**src/rtl/div_writeback_stage.sv**
```systemverilog
//==============================================================================
// Module      : div_writeback_stage
// Description : Two-entry buffer behind the divider. Each result retires to
//               the register-file write port as a quotient beat, optionally
//               followed by a residue beat to rd+1. Retirement updates the
//               NZCV flags; divide-by-zero results are dropped and latch a
//               sticky error.
// Revision    : 1.0 - initial release
//==============================================================================
`default_nettype none

module div_writeback_stage #(
    parameter int DEPTH = 2,
    parameter int RW    = 4
) (
    input  logic          clk,
    input  logic          rst_n,
    input  logic          in_valid,
    output logic          in_ready,
    input  logic [31:0]   in_quotient,
    input  logic [31:0]   in_residue,
    input  logic          in_n,
    input  logic          in_c,
    input  logic          in_v,
    input  logic          in_dz,
    input  logic [RW-1:0] in_rd,
    input  logic          in_wr_res,
    input  logic          in_s,
    output logic          wb_valid,
    input  logic          wb_ready,
    output logic [RW-1:0] wb_rd,
    output logic [31:0]   wb_data,
    output logic [3:0]    flags,
    output logic          dz_err
);

    // The pointer logic below is 1 bit wide, so only two entries are handled.
    localparam logic [1:0] c_DEPTH = 2'(DEPTH);

    typedef enum logic [1:0] {
        S_IDLE = 2'd0,
        S_Q    = 2'd1,
        S_R    = 2'd2
    } state_t;

    state_t        r_state;
    state_t        w_state_nxt;

    logic [1:0]    r_count;
    logic [1:0]    w_count_nxt;
    logic          r_wptr;
    logic          r_rptr;

    logic [31:0]   r_quot   [0:1];
    logic [31:0]   r_res    [0:1];
    logic [RW-1:0] r_rd     [0:1];
    logic          r_n      [0:1];
    logic          r_c      [0:1];
    logic          r_v      [0:1];
    logic          r_dz     [0:1];
    logic          r_wr_res [0:1];
    logic          r_s      [0:1];

    logic [3:0]    r_flags;
    logic          r_dz_err;

    logic          w_push;
    logic          w_pop;
    logic          w_to_r;
    logic          w_wb_valid;
    logic [RW-1:0] w_wb_rd;
    logic [31:0]   w_wb_data;

    // Ready depends only on occupancy; held low while reset is asserted.
    assign in_ready = rst_n && (r_count < c_DEPTH);
    assign w_push   = in_valid && in_ready;

    assign wb_valid = w_wb_valid;
    assign wb_rd    = w_wb_rd;
    assign wb_data  = w_wb_data;
    assign flags    = r_flags;
    assign dz_err   = r_dz_err;

    // Beat sequencing: presents the head entry and decides pop / residue beat.
    always_comb begin
        w_pop       = 1'b0;
        w_to_r      = 1'b0;
        w_wb_valid  = 1'b0;
        w_wb_rd     = '0;
        w_wb_data   = '0;
        if (rst_n) begin
            case (r_state)
                S_Q: begin
                    if (r_dz[r_rptr]) begin
                        // Divide-by-zero results never reach the register file.
                        w_pop = 1'b1;
                    end else begin
                        w_wb_valid = 1'b1;
                        w_wb_rd    = r_rd[r_rptr];
                        w_wb_data  = r_quot[r_rptr];
                        if (wb_ready) begin
                            if (r_wr_res[r_rptr]) begin
                                w_to_r = 1'b1;
                            end else begin
                                w_pop = 1'b1;
                            end
                        end
                    end
                end
                S_R: begin
                    w_wb_valid = 1'b1;
                    w_wb_rd    = r_rd[r_rptr] + 1'b1;
                    w_wb_data  = r_res[r_rptr];
                    if (wb_ready) begin
                        w_pop = 1'b1;
                    end
                end
                default: ;
            endcase
        end

        w_count_nxt = r_count + {1'b0, w_push} - {1'b0, w_pop};

        // A pop always returns to the quotient beat of whatever is next.
        if (w_count_nxt == 2'd0) begin
            w_state_nxt = S_IDLE;
        end else if (w_to_r || (r_state == S_R && !w_pop)) begin
            w_state_nxt = S_R;
        end else begin
            w_state_nxt = S_Q;
        end
    end

    // Beat state register.
    always_ff @(posedge clk) begin
        if (!rst_n) begin
            r_state <= S_IDLE;
        end else begin
            r_state <= w_state_nxt;
        end
    end

    // FIFO occupancy and pointers.
    always_ff @(posedge clk) begin
        if (!rst_n) begin
            r_count <= 2'd0;
            r_wptr  <= 1'b0;
            r_rptr  <= 1'b0;
        end else begin
            r_count <= w_count_nxt;
            if (w_push) begin
                r_wptr <= ~r_wptr;
            end
            if (w_pop) begin
                r_rptr <= ~r_rptr;
            end
        end
    end

    // FIFO storage; contents are only observed while counted as valid.
    always_ff @(posedge clk) begin
        if (w_push) begin
            r_quot[r_wptr]   <= in_quotient;
            r_res[r_wptr]    <= in_residue;
            r_rd[r_wptr]     <= in_rd;
            r_n[r_wptr]      <= in_n;
            r_c[r_wptr]      <= in_c;
            r_v[r_wptr]      <= in_v;
            r_dz[r_wptr]     <= in_dz;
            r_wr_res[r_wptr] <= in_wr_res;
            r_s[r_wptr]      <= in_s;
        end
    end

    // Architectural flags and sticky divide-by-zero, updated on head pop.
    always_ff @(posedge clk) begin
        if (!rst_n) begin
            r_flags  <= 4'b0000;
            r_dz_err <= 1'b0;
        end else if (w_pop) begin
            if (r_dz[r_rptr]) begin
                r_dz_err <= 1'b1;
            end else if (r_s[r_rptr]) begin
                r_flags <= {r_n[r_rptr], (r_quot[r_rptr] == 32'd0),
                            r_c[r_rptr], r_v[r_rptr]};
            end
        end
    end

endmodule

`default_nettype wire

```
**config.mk**
```make
export PLATFORM = asap7
export DESIGN_NAME = div_writeback_stage
export DESIGN_NICKNAME = d
export VERILOG_FILES = /design/src/rtl/div_writeback_stage.sv
export SDC_FILE = /design/constraint.sdc
export NUM_CORES = 1
export LEC_CHECK = 0
export ABC_AREA = 0
export BUFFER_PORTS_ARGS = -buffer_cell BUFx4_ASAP7_75t_R
export CAP_MARGIN = 40
export CORE_ASPECT_RATIO = 1.4
export CORE_MARGIN = 2.5
export CORE_UTILIZATION = 36
export CORNER = BC
export CTS_BUF_LIST = BUFx4_ASAP7_75t_R BUFx8_ASAP7_75t_R BUFx16f_ASAP7_75t_R
export DETAILED_ROUTE_END_ITERATION = 6
export GPL_TIMING_DRIVEN = 0
export PLACE_DENSITY_LB_ADDON = 0.12
export SLEW_MARGIN = 40
export SYNTH_ARGS = -nofsm -noshare
export SYNTH_HDL_FRONTEND = slang
export SYNTH_SLANG_ARGS = --single-unit
```
**constraint.sdc**
```tcl
# times in ps, capacitances in fF
create_clock -name clk -period 220 [get_ports clk]
set_input_delay 11 -clock clk [delete_from_list [all_inputs] [get_ports clk]]
set_output_delay 11 -clock clk [all_outputs]
set_load 5 [all_outputs]
```
==> results of run 1 <==
repair_timing:
| action | in CTS | in global routing |
|---|---|---|
| hold endpoints to repair | 158 | 137 |
| hold buffers | 239 | 150 |
| gates cloned | 1 | 1 |
| setup buffers | 8 | 2 |
| gates resized for setup | 89 | 9 |
| pin swaps | 3 | 4 |
| setup endpoints to repair | 37 | 39 |
worst min-delay path: stages:
cell and delay (ps):
BUFx2 10, BUFx4 17, BUFx2 14, NAND2x1 9, AOI211x1 12, AOI22x1 8
OA21x2 12
registers in the layout, indices dropped and copies added, names as in the netlist, named ones only:
signal	cells
r_quot	64
r_res	64
r_rd	8
flags	4
r_c	2
r_count	2
r_dz	2
r_n	2
r_s	2
r_state	2
r_v	2
r_wr_res	2
dz_err	1
r_rptr	1
r_wptr	1
cell usage after synthesis (3+ instances only):
library cell,number
NOR2x1,85
AOI211x1,3
AND2x2,80
BUFx6f,5
AND4x1,12
BUFx3,9
NAND2x1,73
DFFHQNx1,160
OR3x1,11
BUFx2,50
XNOR2x2,3
OA21x2,43
AO21x1,152
INVx1,82
AND3x1,7
AOI21x1,8
OA211x2,69
AND5x1,6
AO32x1,3
routing by layer:
| metal | global-route usage (%) | share of wire, % | vias to the layer above |
|---|---|---|---|
| M4 | 2.96 | 8.7 | 96 |
| M7 | 0 | 0 | - |
| M2 | 16.8 | 37 | 5467 |
| M5 | 2.34 | 3.2 | 2 |
| M6 | 0 | 0 | 0 |
| M1 | - | - | 4017 |
| M3 | 17.2 | 51 | 487 |
final timing paths:
check / to / slack (ps) / cells after the start
worst min-delay path: r_state[0] / 0.9 / 7
worst min register to register: r_res[1][20] / 45 / 2
worst max-delay path: wb_data[4] / -78 / 9
worst max register to register: flags[2] / 7 / 6
logic make-up after synthesis:
logic type	count (synthesis)	synth area share [%]
flops	160	42.4
compound gates	284	25.8
simple gates	283	23.0
xor+xnor	5	0.728
buf+inv	148	8.09
report_power, final:
part / internal [mW] / total, mW / switching [mW]
Combinational: 1.50 / 2.67 / 1.17
Clock: 0.880 / 1.45 / 0.573
Sequential: 2.01 / 2.37 / 0.362
placed cells by master, fill, tap and decap left out, types with 43 or more instances in the layout:
cell type / synthesis / final
AND2x2: 80 / 78
AO21x1: 152 / 152
BUFx2: 50 / 430
BUFx4: 0 / 93
BUFx6f: 5 / 44
DFFHQNx1: 160 / 159
INVx1: 82 / 82
NAND2x1: 73 / 73
NOR2x1: 85 / 85
OA211x2: 69 / 69
OA21x2: 43 / 43
stage by stage:
| step | setup TNS [ps] | hold slack, ps | setup WS (ps) | std cells | utilization [%] |
|---|---|---|---|---|---|
| final | -2778 | 0.906 | -78.2 | 1580 | 55.7 |
| after global routing | -3095 | 1.09 | -86.6 | 1580 | 55.7 |
| after CTS | -2715 | -50.6 | -79.1 | 1429 | 52.0 |
| after global placement | -242 | 25.9 | -11.6 | 1149 | 42.4 |
| after detailed placement | -249 | 26.0 | -11.3 | 1149 | 42.4 |
| after floorplan | 0 | 14.6 | 27.8 | 880 | - |
layout make-up:
| cell class | count | area share (%) |
|---|---|---|
| clock buffers | 20 | 3.73 |
| inverters | 84 | 2.26 |
| multi-input cells | 572 | 32.9 |
| well taps | 150 | 2.63 |
| clock inverters | 12 | 1.03 |
| flip-flops and latches | 160 | 28.1 |
| repair buffers | 518 | 25.8 |
| plain buffers | 64 | 3.52 |
==> results_dict.tcl, run 1 <==
set metrics [dict create \
    worst_pin_slew_ps 83.6 \
    htreeDepth 4 \
    skew_ps 5.97 \
    path_clk_slew_ps 12 \
    cp_top_family "compound AO/OA/AOI/OAI gates" \
    violations "setup timing" \
    fin_ws_ps -78.2 \
    nNetsFinal 1495 \
    wl_m3_um 1830 \
    m2_length_um 1320 \
    cts_tree "done" \
    synth_area_leaders "DFFHQNx1, AO21x1, OA211x2, NOR2x1, AND2x2" \
    ys_seq_area_share_pct 42.4 \
    die_h_um 25.7 \
    worstPathRequired_ps 209 \
    syn2layout_area_growth_pct 51.0 \
    yosys.area.top_type "DFFHQNx1" \
    dr_wl_m4_um 313 \
    ys_ff_latch 160 \
    syn_nets 958 \
    relSlewSlack_pct 73.9 \
    hp-class "in2reg" \
    synthCells 880 \
    crit_type "reg2out" \
    firstDrtPassIters 4 \
    fillCellCount 1705 \
    yosys_warnings 1 \
    avgSynthCellArea_um2 0.125 \
    peakVddDrop_uv 10600 \
    start_util_pct 36.9 \
    viasPerCell 6.37 \
    async_flop_share_pct 0 \
    grt_pass1_wl_um 5070 \
    top_level_ports 121 \
    grt_pass1_vias 8979 \
    num_rows 75 \
    cp.arrival_ps 287 \
    crit_buf_inv 4 \
    insertion_delay_ps 82 \
    powerDensity_mw_per_mm2 39000 \
    rsz0062_at_grt "yes" \
    first_iter_violations 139 \
    period_share_pct 136 \
    synthFlopType "DFFHQNx1" \
    crit_top_cell "BUFx6f" \
    detail-route-antenna-nets 0 \
    grt_max_degree 17 \
    diodes 0 \
    num_vias 10100 \
    core_region_area_um2 299 \
    critPathLaunchType "register" \
    grt.total_usage_pct 8.12 \
    cts_buffers 17 \
    die_x_um 19.8 \
    fmax_ghz 3.35 \
    cts.path.max_buffers 2 \
    cts_root_buffer "BUFx4" \
    cp_cell_sequence "BUFx6f -> AND2x4 -> AO21x1 -> AND3x4 -> BUFx6f -> BUFx6f -> OA211x2 -> OA21x2 -> BUFx6f" \
    crit_path_max_incr_delay_ps 37 \
    cp_max_fo 8 \
    cts_sinks 160 \
    synth_top_area_share_pct 42.4 \
    leakage_nw 112 \
    syn_area_um2 110 \
    wl_per_cell_um 2.27 \
    portBuffers 119 \
    power_mw 6.49 \
    min_period_ps 298 \
    drc 0 \
    slowest_stage "DFFHQNx1" \
    slew_viol_final 0 \
    synthDistinctLibCells 34 \
    multiInputGateArea_um2 54.8 \
    worstSetupEndpointType "output port" \
    drive_gt1_share_pct 57.5 \
    report.final.setup_viol 37 \
    regArea_um2 46.7 \
    min_from "wb_ready" \
    status "finished, violations left" \
    drt_wl_total_um 3580 \
    gr-total-overflow 0 \
    postPlaceCellArea_um2 127 \
    dp_hpwl_um 2470 \
    finalWeightedCongestion 0.564 \
    die-area_um2 508 \
    reg2reg_from "r_state[1]" \
    max_cap_viol_count 0 \
    hold_viol_final 0 \
    final_area_um2 166 \
]
Power figures use the tool's default switching activity.
==> run 2: changes to the inputs <==
--- a/config.mk
+++ b/config.mk
@@ -17,2 +17,3 @@
 export GPL_TIMING_DRIVEN = 0
+export HOLD_SLACK_MARGIN = 8.0
 export PLACE_DENSITY_LB_ADDON = 0.12
==> constraint.sdc (replaced) <==
# times in ps, capacitances in fF
create_clock -name clk -period 220 [get_ports clk]
set_input_delay 33 -clock clk [delete_from_list [all_inputs] [get_ports clk]]
set_output_delay 33 -clock clk [all_outputs]
set_load 5 [all_outputs]
==> results_dict.tcl, run 2 (synthesis gave the netlist of run 1 again) <==
set metrics [dict create \
    postPlaceCellArea_um2 127 \
    cts_buffers 17 \
    cp.arrival_ps 287 \
    grt_pass1_wl_um 5070 \
    die-area_um2 508 \
    syn2layout_area_growth_pct 46.0 \
    drive_gt1_share_pct 55.1 \
    portBuffers 119 \
    path_clk_slew_ps 12 \
    dp_hpwl_um 2470 \
    m2_length_um 1280 \
    htreeDepth 4 \
    fin_util_pct 53.8 \
    critPathLaunchType "register" \
    layout_commonest_cell "BUFx2" \
    fmax_ghz 3.13 \
    firstDrtPassIters 3 \
    report.final.setup_viol 37 \
    insertion_delay_ps 82 \
    final_cell_mix "BUFx2, DFFHQNx1, AO21x1" \
    viasPerCell 6.46 \
    leakage_nw 108 \
    skew_ps 6.08 \
    violations "setup timing" \
    die_x_um 19.8 \
    peakVddDrop_uv 10500 \
    num_rows 75 \
    start_util_pct 36.9 \
    cp_max_fo 8 \
    cp_cell_sequence "BUFx6f -> AND2x4 -> AO21x1 -> AND3x4 -> BUFx6f -> BUFx6f -> OA211x2 -> OA21x2 -> BUFx6f" \
    finalWeightedCongestion 0.564 \
    worst_pin_slew_ps 83.8 \
    slew_viol_final 0 \
    rr_worst_depth 10 \
    cts_sinks 160 \
    cts_root_buffer "BUFx4" \
    cts.path.max_buffers 2 \
    first_iter_violations 142 \
    drc 0 \
    crit_top_cell "BUFx6f" \
    grt_pass1_vias 8938 \
    power_mw 6.45 \
    min_period_ps 320 \
    diodes 0 \
    gr-total-overflow 0 \
    grt.total_usage_pct 8.10 \
    cts_tree "done" \
    hold_viol_final 0 \
    crit_path_max_incr_delay_ps 37 \
    die_h_um 25.7 \
    largestRegisters "r_quot x64, r_res x64, r_rd x8" \
    worstPathRequired_ps 187 \
    status "finished, violations left" \
    rsz0062_at_grt "yes" \
    wl_per_cell_um 2.32 \
    crit_type "reg2out" \
    hp-class "in2reg" \
    wl_m3_um 1770 \
    relSlewSlack_pct 73.8 \
    fin_ws_ps -99.7 \
    period_share_pct 145 \
    cp_top_family "compound AO/OA/AOI/OAI gates" \
    grt_max_degree 17 \
    powerDensity_mw_per_mm2 40200 \
    crit_buf_inv 4 \
    whs_path_depth 5 \
    final_area_um2 161 \
    slowest_stage "DFFHQNx1" \
    worstSetupEndpointType "output port" \
    top_level_ports 121 \
    fillCellCount 1722 \
    dr_wl_m4_um 311 \
    core_region_area_um2 299 \
    fin_hold_ws_ps 9.69 \
    max_cap_viol_count 0 \
    drt_wl_total_um 3480 \
    detail-route-antenna-nets 0 \
    num_vias 9703 \
    crit_cells 9 \
    nNetsFinal 1418 \
]
==> run 2: cell count changes in the layout (fill, tap and decap cells not counted), sizes merged <==
cell	change
BUF	-77
==> run 2: metrics by stage <==
| stage | std cells | TNS (ps) | worst slack [ps] |
|---|---|---|---|
| after floorplan | 880 | 0 | 6.03 |
| after global placement | 1149 | -1012 | -33.6 |
| after detailed placement | 1149 | -1017 | -33.3 |
| after CTS | 1429 | -3529 | -101 |
| after global routing | 1503 | -3910 | -108 |
| final | 1503 | -3585 | -99.7 |
==> run 2: layer usage <==
layer  vias up  share of wire [%]  global-route usage, %
M1        3863                  -                      -
M2        5243                 37                   16.8
M3         494                 51                   17.1
M4          97                8.9                   2.90
M5           6                3.3                   2.34
M6           0                  0                      0
M7           -                  0                      0
==> run 2: repair_timing <==
item,4_1_cts,5_1_grt
hold buffers,239,73
endpoints found under the setup margin,37,39
hold endpoints to repair,157,128
gates cloned,1,1
setup buffers,8,2
pin swaps,3,4
gates resized for setup,89,10
==> run 2: where the power goes <==
part | leakage [nW] | switching [mW] | total (mW) | internal, mW
combinational | 76.0 | 1.16 | 2.64 | 1.48
clock | 7.34 | 0.571 | 1.45 | 0.880
sequential | 25.1 | 0.362 | 2.37 | 2.01
total | 108 | 2.09 | 6.45 | 4.37
==> run 2: worst min-delay path, stage by stage <==
cell and delay [ps]:
BUFx2 11, BUFx4 17, BUFx2 13, AND2x2 14
AO21x1 12
==> run 2: layout make-up <==
| cell class | count | area (um^2) | share of cell area [%] |
|---|---|---|---|
| inverter | 84 | 3.76 | 2.34 |
| sequential | 160 | 46.7 | 29.0 |
| tap | 150 | 4.37 | 2.72 |
| multi-input combinational | 572 | 54.8 | 34.1 |
| clock buffer | 20 | 6.20 | 3.86 |
| buffer | 64 | 5.86 | 3.65 |
| timing repair buffer | 441 | 37.4 | 23.2 |
| clock inverter | 12 | 1.72 | 1.07 |
==> run 2: path summary, 6_finish.rpt <==
kind         slack (ps)       endpoint       startpoint
max                -100     wb_data[3]         register
min                  10  r_quot[1][15]  in_quotient[15]
max reg2reg           8     r_state[1]         register
min reg2reg          45       flags[2]         flags[2]
==> run 3: changes to the inputs <==
- CAP_MARGIN: 40 -> 15
- PLACE_DENSITY: default -> 0.62
- PLACE_DENSITY_LB_ADDON: 0.12 -> default
- RECOVER_POWER: default -> 25
==> results_dict.tcl, run 3 (synthesis gave the netlist of run 1 again) <==
set metrics [dict create \
    period_share_pct 145 \
    diodes 0 \
    crit_type "reg2out" \
    dr_wl_m4_um 282 \
    final_area_um2 157 \
    worst_pin_slew_ps 81.7 \
    violations "setup timing" \
    cp_top_family "compound AO/OA/AOI/OAI gates" \
    insertion_delay_ps 80 \
    worstPathRequired_ps 187 \
    num_rows 75 \
    dp.cells 1149 \
    finalWeightedCongestion 0.577 \
    power_mw 6.31 \
    viasPerCell 6.41 \
    drt_wl_total_um 3230 \
    crit_path_max_incr_delay_ps 37 \
    min_period_ps 319 \
    grt_max_degree 17 \
    largestRegisters "r_quot x64, r_res x64, r_rd x8" \
    first_iter_violations 177 \
    fmax_ghz 3.13 \
    cts_sinks 160 \
    htreeDepth 4 \
    num_vias 9476 \
    dp_hpwl_um 2320 \
    path_clk_slew_ps 12 \
    cts_buffers 17 \
    gr-total-overflow 0 \
    die-area_um2 508 \
    postPlaceCellArea_um2 127 \
    fin_setup_tns_ps -3463 \
    grt_pass1_wl_um 4800 \
    report.final.setup_viol 37 \
    powerDensity_mw_per_mm2 40100 \
    drive_gt1_share_pct 54.2 \
    fillCellCount 1668 \
    critPathLaunchType "register" \
    fin_hold_ws_ps 9.22 \
    firstDrtPassIters 3 \
    portBuffers 119 \
    r2r_setup_slack_ps 9 \
    slew_viol_final 0 \
    die_h_um 25.7 \
    cts_root_buffer "BUFx4" \
    dp_slack_ps -31.3 \
    rsz0062_at_grt "yes" \
    rr_worst_depth 8 \
    peakVddDrop_uv 11500 \
    top_level_ports 121 \
    whs_path_depth 5 \
    cp_cell_sequence "BUFx6f -> AND2x4 -> AO21x1 -> AND3x4 -> BUFx6f -> BUFx12f -> OA211x2 -> OA21x2 -> BUFx6f" \
    final_cell_mix "BUFx2, DFFHQNx1, AO21x1" \
    wl_m3_um 1600 \
    cts_tree "done" \
    max_cap_viol_count 0 \
    die_x_um 19.8 \
    drc 0 \
    leakage_nw 105 \
    crit_buf_inv 4 \
    skew_ps 5.94 \
    grt.total_usage_pct 7.53 \
    crit_top_cell "BUFx6f" \
    layout.cells.non_filler 1478 \
    reg2reg_to "flags[2]" \
    hp-class "in2reg" \
    hold_viol_final 0 \
    syn2layout_area_growth_pct 43.0 \
    core_region_area_um2 299 \
    m2_length_um 1200 \
    fin_ws_ps -99.3 \
    worstSetupEndpointType "output port" \
    slowest_stage "DFFHQNx1" \
    detail-route-antenna-nets 0 \
    wl_per_cell_um 2.18 \
    layout_commonest_cell "BUFx2" \
    relSlewSlack_pct 74.5 \
    cp_max_fo 8 \
    nNetsFinal 1393 \
    min_to "r_res[0][13]" \
    start_util_pct 36.9 \
    cp.arrival_ps 286 \
    grt_pass1_vias 8901 \
    cts.path.max_buffers 2 \
    min_from "in_residue[13]" \
    fin_util_pct 52.7 \
    status "finished, violations left" \
]
==> run 3: cell count changes in the layout (fill, tap and decap cells not counted), moves of 2 or more <==
cell / change
BUFx4: +12
BUFx3: +4
BUFx8: +2
INVx5: +2
INVx3: +3
BUFx6f: -18
INVx6: -5
BUFx2: -22
==> run 3: how the worst max path moves through the flow <==
stage          startpoint     endpoint  slack, ps  cells past startpoint
2_1_floorplan    register  wb_data[27]          6                      8
6_report         register  wb_data[26]        -99                      9
3_5_place_dp     register  wb_data[31]        -31                      8
5_1_grt          register  wb_data[26]       -106                      9
4_1_cts          register  wb_data[27]        -99                      9
3_3_place_gp     register  wb_data[31]        -32                      8
==> run 3: repair_timing <==
item                                    CTS  global route
setup buffers                             7             2
endpoints found under the setup margin   37            37
hold buffers                            240            49
pin swaps                                 4             7
resized for setup                        57             5
endpoints found under the hold margin   154            74
==> run 3: worst min-delay path: stages <==
cell and delay [ps]:
BUFx2 11, BUFx4 17, BUFx2 13, AO21x1 14, BUFx2 12
==> run 3: area by class of cell <==
type | count | area (um^2) | area share (%)
plain buffers | 64 | 5.67 | 3.60
clock buffers | 23 | 6.43 | 4.08
clock inverters | 9 | 1.02 | 0.648
inverters | 84 | 3.75 | 2.38
multi-input cells | 572 | 54.7 | 34.8
flip-flops and latches | 160 | 46.7 | 29.6
well taps | 150 | 4.37 | 2.78
repair buffers | 416 | 34.8 | 22.1
==> run 3: routing by layer <==
| metal | track usage, % | vias up | part of all wire, % |
|---|---|---|---|
| M5 | 2.98 | 6 | 4.6 |
| M7 | 0 | - | 0 |
| M6 | 0 | 0 | 0 |
| M1 | - | 3813 | - |
| M2 | 15.7 | 5077 | 37 |
| M3 | 15.4 | 471 | 50 |
| M4 | 2.48 | 109 | 8.7 |
==> run 3: power breakdown <==
group	internal, mW	total [mW]	switching, mW
sequential	2.01	2.37	0.368
clock	0.880	1.40	0.519
combinational	1.42	2.54	1.12
total	4.30	6.31	2.01
